<file path="config.mk">
export PLATFORM = asap7
export DESIGN_NAME = issue_slot_flat
export DESIGN_NICKNAME = d
export VERILOG_FILES = /design/src/rtl/issue_slot_if.sv /design/src/rtl/issue_slot.sv /design/src/flat_wrapper.sv
export SDC_FILE = /design/constraint.sdc
export NUM_CORES = 1
export LEC_CHECK = 0
export ABC_AREA = 1
export CAP_MARGIN = 10
export CORE_ASPECT_RATIO = 1.4
export CORE_UTILIZATION = 40
export CORNER = TC
export CTS_CLUSTER_DIAMETER = 5
export DETAILED_ROUTE_END_ITERATION = 6
export DONT_BUFFER_PORTS = 1
export PLACE_DENSITY = 0.68
export SETUP_SLACK_MARGIN = 2.0
export SYNTH_ARGS = -nofsm -noshare
export SYNTH_HDL_FRONTEND = slang
export SYNTH_SLANG_ARGS = --single-unit
</file>
<file path="constraint.sdc">
# times in ps, capacitances in fF
create_clock -name clk -period 354 [get_ports clk]
set_clock_uncertainty 15 [all_clocks]
set_input_delay 35.4 -clock clk [delete_from_list [all_inputs] [get_ports clk]]
set_output_delay 35.4 -clock clk [all_outputs]
set_load 2 [all_outputs]
</file>
<file path="src/rtl/issue_slot_if.sv">
// uop_interface: micro-op bundle passed between dispatch, issue slots and
// the issue port. input_port is the consumer view (all members are inputs);
// output_port is the issue view. bits_debug_pc is carried into the slot but
// has no output_port member, so it is held and never driven back out.
interface uop_interface #(
  parameter int PREG_SZ    = 7,
  parameter int BR_MASK_SZ = 12
);
  logic                  valid;
  logic [1:0]            iw_state;
  logic [6:0]            bits_uopc;
  logic [5:0]            bits_rob_idx;
  logic [PREG_SZ-1:0]    bits_pdst;
  logic [PREG_SZ-1:0]    bits_prs1;
  logic [PREG_SZ-1:0]    bits_prs2;
  logic                  bits_prs1_busy;
  logic                  bits_prs2_busy;
  logic [4:0]            bits_ppred;
  logic                  bits_ppred_busy;
  logic [BR_MASK_SZ-1:0] bits_br_mask;
  logic [31:0]           bits_debug_pc;

  modport input_port (
    input valid, iw_state, bits_uopc, bits_rob_idx, bits_pdst,
          bits_prs1, bits_prs2, bits_prs1_busy, bits_prs2_busy,
          bits_ppred, bits_ppred_busy, bits_br_mask, bits_debug_pc
  );

  modport output_port (
    output valid, iw_state, bits_uopc, bits_rob_idx, bits_pdst,
           bits_prs1, bits_prs2, bits_prs1_busy, bits_prs2_busy,
           bits_ppred, bits_ppred_busy, bits_br_mask
  );
endinterface

</file>
<file path="src/rtl/issue_slot.sv">
// issue_slot: one entry of an out-of-order issue queue.
// Holds a dispatched uop, clears operand busy bits on wakeup broadcasts,
// tracks speculation through its branch mask, requests issue when its
// operands are ready, and frees itself (or downgrades a split store to its
// data half) on grant.
// Optional feature: define ISSUE_SLOT_PPRED_EN to add predicate wakeup
// ports and make issue also wait on the predicate busy bit.
module issue_slot #(
  parameter int NUM_WAKEUP = 2,
  parameter int PREG_SZ    = 7,
  parameter int BR_MASK_SZ = 12
) (
  input  logic                          clk,
  input  logic                          rst_n,
  uop_interface.input_port              in_uop,
  output logic                          in_ready,
  input  logic [NUM_WAKEUP-1:0]         wakeup_valid,
  input  logic [NUM_WAKEUP*PREG_SZ-1:0] wakeup_pdst,
  input  logic                          br_valid,
  input  logic [BR_MASK_SZ-1:0]         br_mask,
  input  logic                          br_mispredict,
  input  logic                          flush,
  output logic                          request,
  input  logic                          grant,
  uop_interface.output_port             out_uop,
  output logic                          slot_valid
`ifdef ISSUE_SLOT_PPRED_EN
  ,
  input  logic                          pred_wakeup_valid,
  input  logic [4:0]                    pred_wakeup_idx
`endif
);

  typedef enum logic [1:0] {
    IW_INVALID = 2'd0,
    IW_VALID_1 = 2'd1,
    IW_VALID_2 = 2'd2,
    IW_RSVD    = 2'd3
  } iw_state_e;

  // True when any wakeup port broadcasts the given tag this cycle.
  function automatic logic tag_woken(
    input logic [PREG_SZ-1:0]            tag,
    input logic [NUM_WAKEUP-1:0]         valids,
    input logic [NUM_WAKEUP*PREG_SZ-1:0] tags
  );
    logic hit;
    hit = 1'b0;
    for (int i = 0; i < NUM_WAKEUP; i++) begin
      if (valids[i] && (tags[i*PREG_SZ +: PREG_SZ] == tag)) begin
        hit = 1'b1;
      end
    end
    return hit;
  endfunction

  // Mask with the resolved branch bit removed when a resolve is present.
  function automatic logic [BR_MASK_SZ-1:0] mask_after_resolve(
    input logic [BR_MASK_SZ-1:0] mask,
    input logic                  resolve,
    input logic [BR_MASK_SZ-1:0] resolved
  );
    return resolve ? (mask & ~resolved) : mask;
  endfunction

  iw_state_e             state_r;
  logic [6:0]            uopc_r;
  logic [5:0]            rob_idx_r;
  logic [PREG_SZ-1:0]    pdst_r;
  logic [PREG_SZ-1:0]    prs1_r;
  logic [PREG_SZ-1:0]    prs2_r;
  logic                  prs1_busy_r;
  logic                  prs2_busy_r;
  logic [4:0]            ppred_r;
  logic                  ppred_busy_r;
  logic [BR_MASK_SZ-1:0] br_mask_r;
  // Carried along with the uop but never presented on the output view.
  logic [31:0]           debug_pc_unused_r;

  logic prs1_wake_s;
  logic prs2_wake_s;
  logic in_prs1_wake_s;
  logic in_prs2_wake_s;
  logic ppred_wake_s;
  logic in_ppred_wake_s;
  logic ppred_ok_s;
  logic kill_s;
  logic in_kill_s;
  logic in_state_ok_s;
  logic dispatch_fire_s;
  logic grant_fire_s;

  // Wakeup tag matches against the stored and the incoming operand tags.
  always_comb begin
    prs1_wake_s    = tag_woken(prs1_r, wakeup_valid, wakeup_pdst);
    prs2_wake_s    = tag_woken(prs2_r, wakeup_valid, wakeup_pdst);
    in_prs1_wake_s = tag_woken(in_uop.bits_prs1, wakeup_valid, wakeup_pdst);
    in_prs2_wake_s = tag_woken(in_uop.bits_prs2, wakeup_valid, wakeup_pdst);
  end

`ifdef ISSUE_SLOT_PPRED_EN
  // Predicate wakeup matches; issue also waits for the predicate.
  always_comb begin
    ppred_wake_s    = pred_wakeup_valid && (pred_wakeup_idx == ppred_r);
    in_ppred_wake_s = pred_wakeup_valid && (pred_wakeup_idx == in_uop.bits_ppred);
    ppred_ok_s      = !ppred_busy_r;
  end
`else
  // Predicates are not tracked: never busy, never block issue.
  logic unused_in_ppred_busy_s;
  always_comb begin
    ppred_wake_s           = 1'b0;
    in_ppred_wake_s        = 1'b0;
    ppred_ok_s             = 1'b1;
    unused_in_ppred_busy_s = in_uop.bits_ppred_busy;
  end
`endif

  // Slot status and ready-to-accept.
  always_comb begin
    slot_valid = (state_r != IW_INVALID);
    in_ready   = (state_r == IW_INVALID);
  end

  // Issue request from registered state and busy bits.
  always_comb begin
    request = 1'b0;
    case (state_r)
      IW_VALID_1: request = !prs1_busy_r && !prs2_busy_r && ppred_ok_s;
      IW_VALID_2: request = !prs1_busy_r && ppred_ok_s;
      default:    request = 1'b0;
    endcase
  end

  // Kill, grant and dispatch qualification. A kill needs a live slot so a
  // stale mask in an empty slot cannot block a new dispatch.
  always_comb begin
    kill_s          = slot_valid && br_valid && br_mispredict &&
                      (|(br_mask & br_mask_r));
    in_kill_s       = br_valid && br_mispredict &&
                      (|(br_mask & in_uop.bits_br_mask));
    in_state_ok_s   = (in_uop.iw_state == 2'd1) || (in_uop.iw_state == 2'd2);
    grant_fire_s    = grant && request;
    if (in_uop.valid && in_ready && !flush && !in_kill_s && in_state_ok_s) begin
      dispatch_fire_s = 1'b1;
    end else begin
      dispatch_fire_s = 1'b0;
    end
  end

  // Slot state machine: flush > mispredict kill > grant > dispatch.
  always_ff @(posedge clk or negedge rst_n) begin
    if (!rst_n) begin
      state_r <= IW_INVALID;
    end else if (flush) begin
      state_r <= IW_INVALID;
    end else if (kill_s) begin
      state_r <= IW_INVALID;
    end else if (grant_fire_s) begin
      case (state_r)
        IW_VALID_2: state_r <= prs2_busy_r ? IW_VALID_1 : IW_INVALID;
        default:    state_r <= IW_INVALID;
      endcase
    end else if (dispatch_fire_s) begin
      state_r <= iw_state_e'(in_uop.iw_state);
    end else begin
      state_r <= state_r;
    end
  end

  // Payload capture on dispatch; otherwise apply wakeups and branch resolves.
  always_ff @(posedge clk or negedge rst_n) begin
    if (!rst_n) begin
      uopc_r            <= 7'd0;
      rob_idx_r         <= 6'd0;
      pdst_r            <= '0;
      prs1_r            <= '0;
      prs2_r            <= '0;
      prs1_busy_r       <= 1'b0;
      prs2_busy_r       <= 1'b0;
      ppred_r           <= 5'd0;
      ppred_busy_r      <= 1'b0;
      br_mask_r         <= '0;
      debug_pc_unused_r <= 32'd0;
    end else if (dispatch_fire_s) begin
      uopc_r            <= in_uop.bits_uopc;
      rob_idx_r         <= in_uop.bits_rob_idx;
      pdst_r            <= in_uop.bits_pdst;
      prs1_r            <= in_uop.bits_prs1;
      prs2_r            <= in_uop.bits_prs2;
      prs1_busy_r       <= in_uop.bits_prs1_busy && !in_prs1_wake_s;
      prs2_busy_r       <= in_uop.bits_prs2_busy && !in_prs2_wake_s;
      ppred_r           <= in_uop.bits_ppred;
`ifdef ISSUE_SLOT_PPRED_EN
      ppred_busy_r      <= in_uop.bits_ppred_busy && !in_ppred_wake_s;
`else
      ppred_busy_r      <= 1'b0;
`endif
      br_mask_r         <= mask_after_resolve(in_uop.bits_br_mask, br_valid, br_mask);
      debug_pc_unused_r <= in_uop.bits_debug_pc;
    end else begin
      if (prs1_wake_s) begin
        prs1_busy_r <= 1'b0;
      end
      if (prs2_wake_s) begin
        prs2_busy_r <= 1'b0;
      end
      if (ppred_wake_s) begin
        ppred_busy_r <= 1'b0;
      end
      br_mask_r <= mask_after_resolve(br_mask_r, br_valid, br_mask);
    end
  end

  // Output view of the held uop.
  always_comb begin
    out_uop.valid           = slot_valid;
    out_uop.iw_state        = state_r;
    out_uop.bits_uopc       = uopc_r;
    out_uop.bits_rob_idx    = rob_idx_r;
    out_uop.bits_pdst       = pdst_r;
    out_uop.bits_prs1       = prs1_r;
    out_uop.bits_prs2       = prs2_r;
    out_uop.bits_prs1_busy  = prs1_busy_r;
    out_uop.bits_prs2_busy  = prs2_busy_r;
    out_uop.bits_ppred      = ppred_r;
    out_uop.bits_ppred_busy = ppred_busy_r;
    out_uop.bits_br_mask    = br_mask_r;
  end

endmodule

</file>
<file path="src/flat_wrapper.sv">
// flat-port wrapper written by rule: the top's interface ports become plain ports
module issue_slot_flat 
#(
  parameter int NUM_WAKEUP = 2,
  parameter int PREG_SZ    = 7,
  parameter int BR_MASK_SZ = 12
)
  (clk, rst_n, in_ready, wakeup_valid, wakeup_pdst, br_valid, br_mask, br_mispredict, flush, request, grant, slot_valid, in_uop_valid, in_uop_iw_state, in_uop_bits_uopc, in_uop_bits_rob_idx, in_uop_bits_pdst, in_uop_bits_prs1, in_uop_bits_prs2, in_uop_bits_prs1_busy, in_uop_bits_prs2_busy, in_uop_bits_ppred, in_uop_bits_ppred_busy, in_uop_bits_br_mask, in_uop_bits_debug_pc, out_uop_valid, out_uop_iw_state, out_uop_bits_uopc, out_uop_bits_rob_idx, out_uop_bits_pdst, out_uop_bits_prs1, out_uop_bits_prs2, out_uop_bits_prs1_busy, out_uop_bits_prs2_busy, out_uop_bits_ppred, out_uop_bits_ppred_busy, out_uop_bits_br_mask);
  uop_interface #(.PREG_SZ(PREG_SZ), .BR_MASK_SZ(BR_MASK_SZ)) in_uop_i ();
  uop_interface #(.PREG_SZ(PREG_SZ), .BR_MASK_SZ(BR_MASK_SZ)) out_uop_i ();
  input  logic clk;
  input  logic rst_n;
  output logic in_ready;
  input  logic [NUM_WAKEUP-1:0] wakeup_valid;
  input  logic [NUM_WAKEUP*PREG_SZ-1:0] wakeup_pdst;
  input  logic br_valid;
  input  logic [BR_MASK_SZ-1:0] br_mask;
  input  logic br_mispredict;
  input  logic flush;
  output logic request;
  input  logic grant;
  output logic slot_valid;
  input wire logic [$bits(in_uop_i.valid)-1:0] in_uop_valid;
  input wire logic [$bits(in_uop_i.iw_state)-1:0] in_uop_iw_state;
  input wire logic [$bits(in_uop_i.bits_uopc)-1:0] in_uop_bits_uopc;
  input wire logic [$bits(in_uop_i.bits_rob_idx)-1:0] in_uop_bits_rob_idx;
  input wire logic [$bits(in_uop_i.bits_pdst)-1:0] in_uop_bits_pdst;
  input wire logic [$bits(in_uop_i.bits_prs1)-1:0] in_uop_bits_prs1;
  input wire logic [$bits(in_uop_i.bits_prs2)-1:0] in_uop_bits_prs2;
  input wire logic [$bits(in_uop_i.bits_prs1_busy)-1:0] in_uop_bits_prs1_busy;
  input wire logic [$bits(in_uop_i.bits_prs2_busy)-1:0] in_uop_bits_prs2_busy;
  input wire logic [$bits(in_uop_i.bits_ppred)-1:0] in_uop_bits_ppred;
  input wire logic [$bits(in_uop_i.bits_ppred_busy)-1:0] in_uop_bits_ppred_busy;
  input wire logic [$bits(in_uop_i.bits_br_mask)-1:0] in_uop_bits_br_mask;
  input wire logic [$bits(in_uop_i.bits_debug_pc)-1:0] in_uop_bits_debug_pc;
  output wire logic [$bits(out_uop_i.valid)-1:0] out_uop_valid;
  output wire logic [$bits(out_uop_i.iw_state)-1:0] out_uop_iw_state;
  output wire logic [$bits(out_uop_i.bits_uopc)-1:0] out_uop_bits_uopc;
  output wire logic [$bits(out_uop_i.bits_rob_idx)-1:0] out_uop_bits_rob_idx;
  output wire logic [$bits(out_uop_i.bits_pdst)-1:0] out_uop_bits_pdst;
  output wire logic [$bits(out_uop_i.bits_prs1)-1:0] out_uop_bits_prs1;
  output wire logic [$bits(out_uop_i.bits_prs2)-1:0] out_uop_bits_prs2;
  output wire logic [$bits(out_uop_i.bits_prs1_busy)-1:0] out_uop_bits_prs1_busy;
  output wire logic [$bits(out_uop_i.bits_prs2_busy)-1:0] out_uop_bits_prs2_busy;
  output wire logic [$bits(out_uop_i.bits_ppred)-1:0] out_uop_bits_ppred;
  output wire logic [$bits(out_uop_i.bits_ppred_busy)-1:0] out_uop_bits_ppred_busy;
  output wire logic [$bits(out_uop_i.bits_br_mask)-1:0] out_uop_bits_br_mask;
  assign in_uop_i.valid = in_uop_valid;
  assign in_uop_i.iw_state = in_uop_iw_state;
  assign in_uop_i.bits_uopc = in_uop_bits_uopc;
  assign in_uop_i.bits_rob_idx = in_uop_bits_rob_idx;
  assign in_uop_i.bits_pdst = in_uop_bits_pdst;
  assign in_uop_i.bits_prs1 = in_uop_bits_prs1;
  assign in_uop_i.bits_prs2 = in_uop_bits_prs2;
  assign in_uop_i.bits_prs1_busy = in_uop_bits_prs1_busy;
  assign in_uop_i.bits_prs2_busy = in_uop_bits_prs2_busy;
  assign in_uop_i.bits_ppred = in_uop_bits_ppred;
  assign in_uop_i.bits_ppred_busy = in_uop_bits_ppred_busy;
  assign in_uop_i.bits_br_mask = in_uop_bits_br_mask;
  assign in_uop_i.bits_debug_pc = in_uop_bits_debug_pc;
  assign out_uop_valid = out_uop_i.valid;
  assign out_uop_iw_state = out_uop_i.iw_state;
  assign out_uop_bits_uopc = out_uop_i.bits_uopc;
  assign out_uop_bits_rob_idx = out_uop_i.bits_rob_idx;
  assign out_uop_bits_pdst = out_uop_i.bits_pdst;
  assign out_uop_bits_prs1 = out_uop_i.bits_prs1;
  assign out_uop_bits_prs2 = out_uop_i.bits_prs2;
  assign out_uop_bits_prs1_busy = out_uop_i.bits_prs1_busy;
  assign out_uop_bits_prs2_busy = out_uop_i.bits_prs2_busy;
  assign out_uop_bits_ppred = out_uop_i.bits_ppred;
  assign out_uop_bits_ppred_busy = out_uop_i.bits_ppred_busy;
  assign out_uop_bits_br_mask = out_uop_i.bits_br_mask;
  issue_slot #(.NUM_WAKEUP(NUM_WAKEUP), .PREG_SZ(PREG_SZ), .BR_MASK_SZ(BR_MASK_SZ)) u_core (.clk(clk), .rst_n(rst_n), .in_uop(in_uop_i), .in_ready(in_ready), .wakeup_valid(wakeup_valid), .wakeup_pdst(wakeup_pdst), .br_valid(br_valid), .br_mask(br_mask), .br_mispredict(br_mispredict), .flush(flush), .request(request), .grant(grant), .out_uop(out_uop_i), .slot_valid(slot_valid));
endmodule
</file>
==> impl_metrics.ini, run 1 <==
[drt]
drc = 0
drt_wl_total_um = 1550
drtIter0Drc = 64
m3_length_um = 792
post_drt_wl_per_cell_um = 1.90
ant_nets = 0
vias_per_cell = 5.99
wl_m4_um = 189
wl_m2_um = 456
dr.pass1.iters = 3
vias = 4881
maxUsedRoutingLayer = M5

[timing]
relSlewSlack_pct = 55.9
fin_tns_setup_ps = 0
hold_viol = 0
rsz0062_at_grt = false
worst_slack_ps = 16.7
setup_violations = 0
min_period_over_period_pct = 95.3
slew_violations = 0
tightest_slew_ps = 141
period_needed_ps = 337
timing.fmax_mhz = 2960

[die]
fp.dieH_um = 16.6
die_w_um = 12.4
die-area_um2 = 206
rows = 53
core_area_um2 = 148
ios = 183
start_util_pct = 40.9

[cts]
cts_tree = done
clockBufferDepth = 2
worst_skew_pair.late_latency_ps = 60
cts.clk_slew.worst_paths_ps = 29
root_buffer = BUFx4
cts.sinks = 55
cts_inserted_buffers = 5
htree_levels = 2

[critical_path]
rr_worst_depth = 10
cp-start-kind = flop
critical_path_required_ps = 385
critical_path_class = reg -> reg
worstPathArrival_ps = 368
regToRegSetupSlack_ps = 17
crit_fanout = 23
reg2reg_from = u_core.out_uop.iw_state[0]$_DFFE_PN0P_
crit_start = u_core.out_uop.iw_state[0]$_DFFE_PN0P_
endpoint_kind = flop

[synth]
ys_warn_count = 1
syn_area_um2 = 60.7
synth_cell_types = 29
synth_seq_cells = 55
synth_cells = 474
synth_top_cell_area_share_pct = 34.4
yosysSeqAreaShare_pct = 34.4
synthArstFlopShare_pct = 100
synth_area_leaders = DFFASRHQNx1 34%, NAND2x1 14%, OAI21x1 12%
avgSynthCellArea_um2 = 0.128
synth_top_flop_cell = DFFASRHQNx1
synth_top_cell_by_area = DFFASRHQNx1

[cells_and_area]
drive_gt1_share_pct = 35.3
final_nets = 832
area_delta_synth_final_pct = 30.7
stdcell_count = 815
num-fill-cells = 762
n_antenna_cell = 0

[placed_design]
place_inst = 625
io_buffer_count = 0
place_hpwl_um = 1090
gp_congestion = 0.575
place_ws_ps = 43.5

[power]
p_leak_nw = 54.9
design_power_total_w = 0.000740
power_density_nw_per_um2 = 9330
peakVddDrop_v = 0.00284

[global_routing]
grt_start_max_net_pins = 56
grt_pass1_wl_um = 2280
grt_pass1_vias = 4719
grt_use_total_pct = 8.64
grt_overflow = 0

[worst_hold_path]
hold_depth = 4
hold_class = in -> reg
hp-start = in_uop_bits_prs1[5]

[flow_run]
drv_cap = 0

[outcome]
status = completed
[state kept, by name, indices dropped and copies added (netlist names)]
signal,count
u_core.out_uop.bits_br_mask,12
u_core.out_uop.bits_pdst,7
u_core.out_uop.bits_ppred,5
u_core.out_uop.bits_prs1,7
u_core.out_uop.bits_prs1_busy,1
u_core.out_uop.bits_prs2,7
u_core.out_uop.bits_prs2_busy,1
u_core.out_uop.bits_rob_idx,6
u_core.out_uop.bits_uopc,7
u_core.out_uop.iw_state,2
[worst paths after layout]
kind | to
setup / recovery | u_core.out_uop.bits_prs2[3]$_DFFE_PN0P_
hold / removal | u_core.out_uop.bits_prs1[5]$_DFFE_PN0P_
setup reg to reg | u_core.out_uop.bits_prs2[3]$_DFFE_PN0P_
hold reg to reg | u_core.out_uop.bits_rob_idx[5]$_DFFE_PN0P_
max in group asynchronous | u_core.out_uop.bits_prs1[0]$_DFFE_PN0P_
min in group asynchronous | u_core.out_uop.bits_br_mask[2]$_DFFE_PN0P_
[cell families (layout without fill, tap and decap cells)]
group	after synthesis	after routing	synth area share, %
other	2	56	0.144
AOI/OAI and AO/OA	105	105	21.4
xor gates and xnor gates	30	30	7.93
buffers and inverters	103	284	9.39
and+or+nand+nor	179	179	26.8
DFF	55	55	34.4
[layout make-up]
class / instances / area, um^2 / area share [%]
Clock buffer: 6 / 0.583 / 0.735
Inverter: 88 / 3.89 / 4.91
Multi-Input combinational cell: 314 / 34.0 / 42.9
Timing Repair Buffer: 189 / 14.3 / 18.1
Sequential cell: 55 / 20.8 / 26.3
Tie cell: 56 / 2.45 / 3.09
Tap cell: 106 / 3.09 / 3.90
Clock inverter: 1 / 0.0729 / 0.0919
[Yosys cell counts, types with 3 or more instances]
library cell,n
XOR2x2,17
AOI21x1,6
DFFASRHQNx1,55
AO22x1,8
BUFx2,5
AOI22x1,9
NAND3x1,5
BUFx3,6
OAI22x1,11
AND2x2,18
OAI21x1,60
NOR2x1,50
NAND2x1,97
OA21x2,3
XNOR2x2,13
INVx1,86
AND4x1,3
AO21x1,5
BUFx12f,3
[per-layer routing]
| layer | global-route usage, % | vias up |
|---|---|---|
| M1 | - | 1882 |
| M2 | 15.7 | 2590 |
| M3 | 18.5 | 324 |
| M4 | 3.92 | 85 |
| M5 | 3.94 | 0 |
| M6 | 0 | 0 |
| M7 | 0 | - |
[power by group]
part | total, W | switching [W] | internal, W | leakage [nW]
Combinational | 0.000358 | 0.000191 | 0.000167 | 44.9
Sequential | 0.000292 | 0.0000575 | 0.000235 | 9.19
Clock | 0.0000895 | 0.0000595 | 0.0000300 | 0.742
[critical path, stage by stage (launching register included)]
cell         delay, ps
DFFASRHQNx1         84
NAND2x2             17
INVx2               15
AND4x1              37
OAI21x1             21
INVx3               25
BUFx6f              38
NAND2x1             13
BUFx2               22
OAI21x1              8
BUFx2               22
[through the flow]
stage	util, %	cell area [um^2]	hold WS [ps]
5_1_grt	53.5	79.3	1.60
2_1_floorplan	-	63.0	-0.763
4_1_cts	50.7	75.2	-41.2
3_3_place_gp	43.9	65.1	0.168
6_report	53.5	79.3	0.572
3_5_place_dp	43.9	65.1	0.233
[timing repair]
| item | in CTS | in global routing |
|---|---|---|
| setup buffers | 0 | 2 |
| hold buffers | 127 | 54 |
| setup endpoints to repair | 0 | 4 |
| endpoints found under the hold margin | 110 | 26 |
[cells in the final DEF (no fill, tap or decap), types with 6 or more instances in the layout]
cell and instances:
INVx1 86, XOR2x2 17, TIEHIx1 55, DFFASRHQNx1 55, NOR2x1 50, AND2x2 18
AO22x1 8, BUFx2 180, OAI22x1 11, NAND2x1 97, XNOR2x2 13, AOI22x1 9
OAI21x1 60, AOI21x1 6
No activity file was read; power rests on OpenSTA's default activity.
==> run 2, diff against run 1 <==
--- a/config.mk
+++ b/config.mk
@@ -8,6 +8,7 @@
 export ABC_AREA = 1
 export CAP_MARGIN = 10
 export CORE_ASPECT_RATIO = 1.4
+export CORE_MARGIN = 2.5
 export CORE_UTILIZATION = 40
 export CORNER = TC
 export CTS_CLUSTER_DIAMETER = 5
==> impl_metrics.ini, run 2 (same netlist as run 1, synthesis figures left out) <==
[outcome]
status = finished with violations
failed_checks = negative hold slack

[cells_and_area]
largest_reg_flops = 12
n_antenna_cell = 0
final_nets = 834
drive_gt1_share_pct = 35.4
num-fill-cells = 760
layout_commonest_cell = BUFx2
finish.instance_area_um2 = 79.2
layout_common_cells = 183 x BUFx2, 97 x NAND2x1, 86 x INVx1
stdcell_count = 817
area_delta_synth_final_pct = 30.4

[global_routing]
grt_pass1_vias = 4749
grt_start_max_net_pins = 56
grt_use_total_pct = 6.69
grt_overflow = 0
grt_pass1_wl_um = 2580

[drt]
drtIter0Drc = 95
vias_per_cell = 6.05
dr.pass1.iters = 4
post_drt_wl_per_cell_um = 2.19
vias = 4946
wl_m2_um = 520
drc = 0
wl_m4_um = 248
ant_nets = 0
m3_length_um = 855
drt_wl_total_um = 1790

[placed_design]
place_area_um2 = 65.1
io_buffer_count = 0
place_hpwl_um = 1320
gp_congestion = 0.593
place_inst = 627

[cts]
htree_levels = 2
root_buffer = BUFx4
cts_inserted_buffers = 5
cts.sinks = 55
worst_skew_pair.late_latency_ps = 58
clockBufferDepth = 2
cts_resized = 0
cts.clk_slew.worst_paths_ps = 29
cts_tree = done

[die]
start_util_pct = 40.9
rows = 53
ios = 183
core_area_um2 = 148
fp.dieH_um = 19.6
die_w_um = 15.4
die-area_um2 = 302

[timing]
setup_violations = 0
timing.fmax_mhz = 2980
hold_viol = 1
rsz0062_at_grt = false
fin_tns_setup_ps = 0
period_needed_ps = 336
relSlewSlack_pct = 17.7
fin_hold_ws_ps = -0.996
slew_violations = 0
tightest_slew_ps = 264
min_period_over_period_pct = 94.9

[flow_run]
drv_cap = 0

[critical_path]
cp-start-kind = flop
critical_path_class = reg -> reg
critical_path_required_ps = 382
crit_fanout = 15
worstPathArrival_ps = 364
endpoint_kind = flop

[power]
p_leak_nw = 54.4
power_density_nw_per_um2 = 9320
peakVddDrop_v = 0.00263

[worst_hold_path]
hold_class = in -> reg
run 2: area by class of cell:
class / instances / area (um^2) / area share, %
clock inverter: 1 / 0.0729 / 0.0921
tie: 56 / 2.45 / 3.09
timing repair buffer: 191 / 14.2 / 17.9
inverter: 88 / 3.89 / 4.92
tap: 106 / 3.09 / 3.90
sequential: 55 / 20.8 / 26.3
multi-input combinational: 314 / 34.0 / 43.0
clock buffer: 6 / 0.583 / 0.737
run 2: routing by layer:
metal	GRT usage, %	vias to the layer above
M4	4.23	98
M2	10.9	2623
M7	0	-
M1	-	1886
M6	0	0
M3	13.7	337
M5	3.90	2
run 2: final timing paths:
kind	startpoint	end	slack [ps]	cells past startpoint
setup / recovery	u_core.out_uop.iw_state[0]$_DFFE_PN0P_	u_core.out_uop.bits_pdst[4]$_DFFE_PN0P_	18	10
hold / removal	grant	u_core.out_uop.iw_state[0]$_DFFE_PN0P_	-1	6
setup reg to reg	u_core.out_uop.iw_state[0]$_DFFE_PN0P_	u_core.out_uop.bits_pdst[4]$_DFFE_PN0P_	18	10
hold reg to reg	u_core.out_uop.bits_rob_idx[5]$_DFFE_PN0P_	u_core.out_uop.bits_rob_idx[5]$_DFFE_PN0P_	57	2
max in group asynchronous	rst_n	u_core.out_uop.bits_prs2[6]$_DFFE_PN0P_	265	1
min in group asynchronous	rst_n	u_core.out_uop.bits_br_mask[2]$_DFFE_PN0P_	0.3	1
run 2: repair_timing:
item                                   4_1_cts  5_1_grt
hold buffers                               130       52
setup buffers                                0        1
setup endpoints to repair                    0       13
endpoints found under the hold margin      110       24
run 2: critical path, stage by stage (launching register included):
cell and delay (ps):
DFFASRHQNx1 73, NAND2x2 15, INVx2 11, AND4x1 37, OAI21x1 20, INVx3 34, BUFx3 46, NAND2x1 14
BUFx2 22, OAI21x1 7, BUFx2 21
run 2: report_power, final:
group          internal [W]  switching (W)
Sequential         0.000234      0.0000568
Combinational      0.000166       0.000194
Clock             0.0000299      0.0000566
Total              0.000430       0.000308
run 2: per-stage QoR:
stage / hold slack [ps] / util, % / total power, W / setup slack (ps)
final: -0.996 / 53.4 / 0.000738 / 18.1
after global routing: -0.371 / 53.4 / 0.000768 / 10.8
after CTS: -40.2 / 50.7 / 0.000722 / 10.9
after detailed placement: 1.05 / 43.9 / 0.000574 / 26.3
after global placement: 0.822 / 43.9 / 0.000569 / 29.1
after floorplan: -0.763 / - / 0.000541 / 56.4
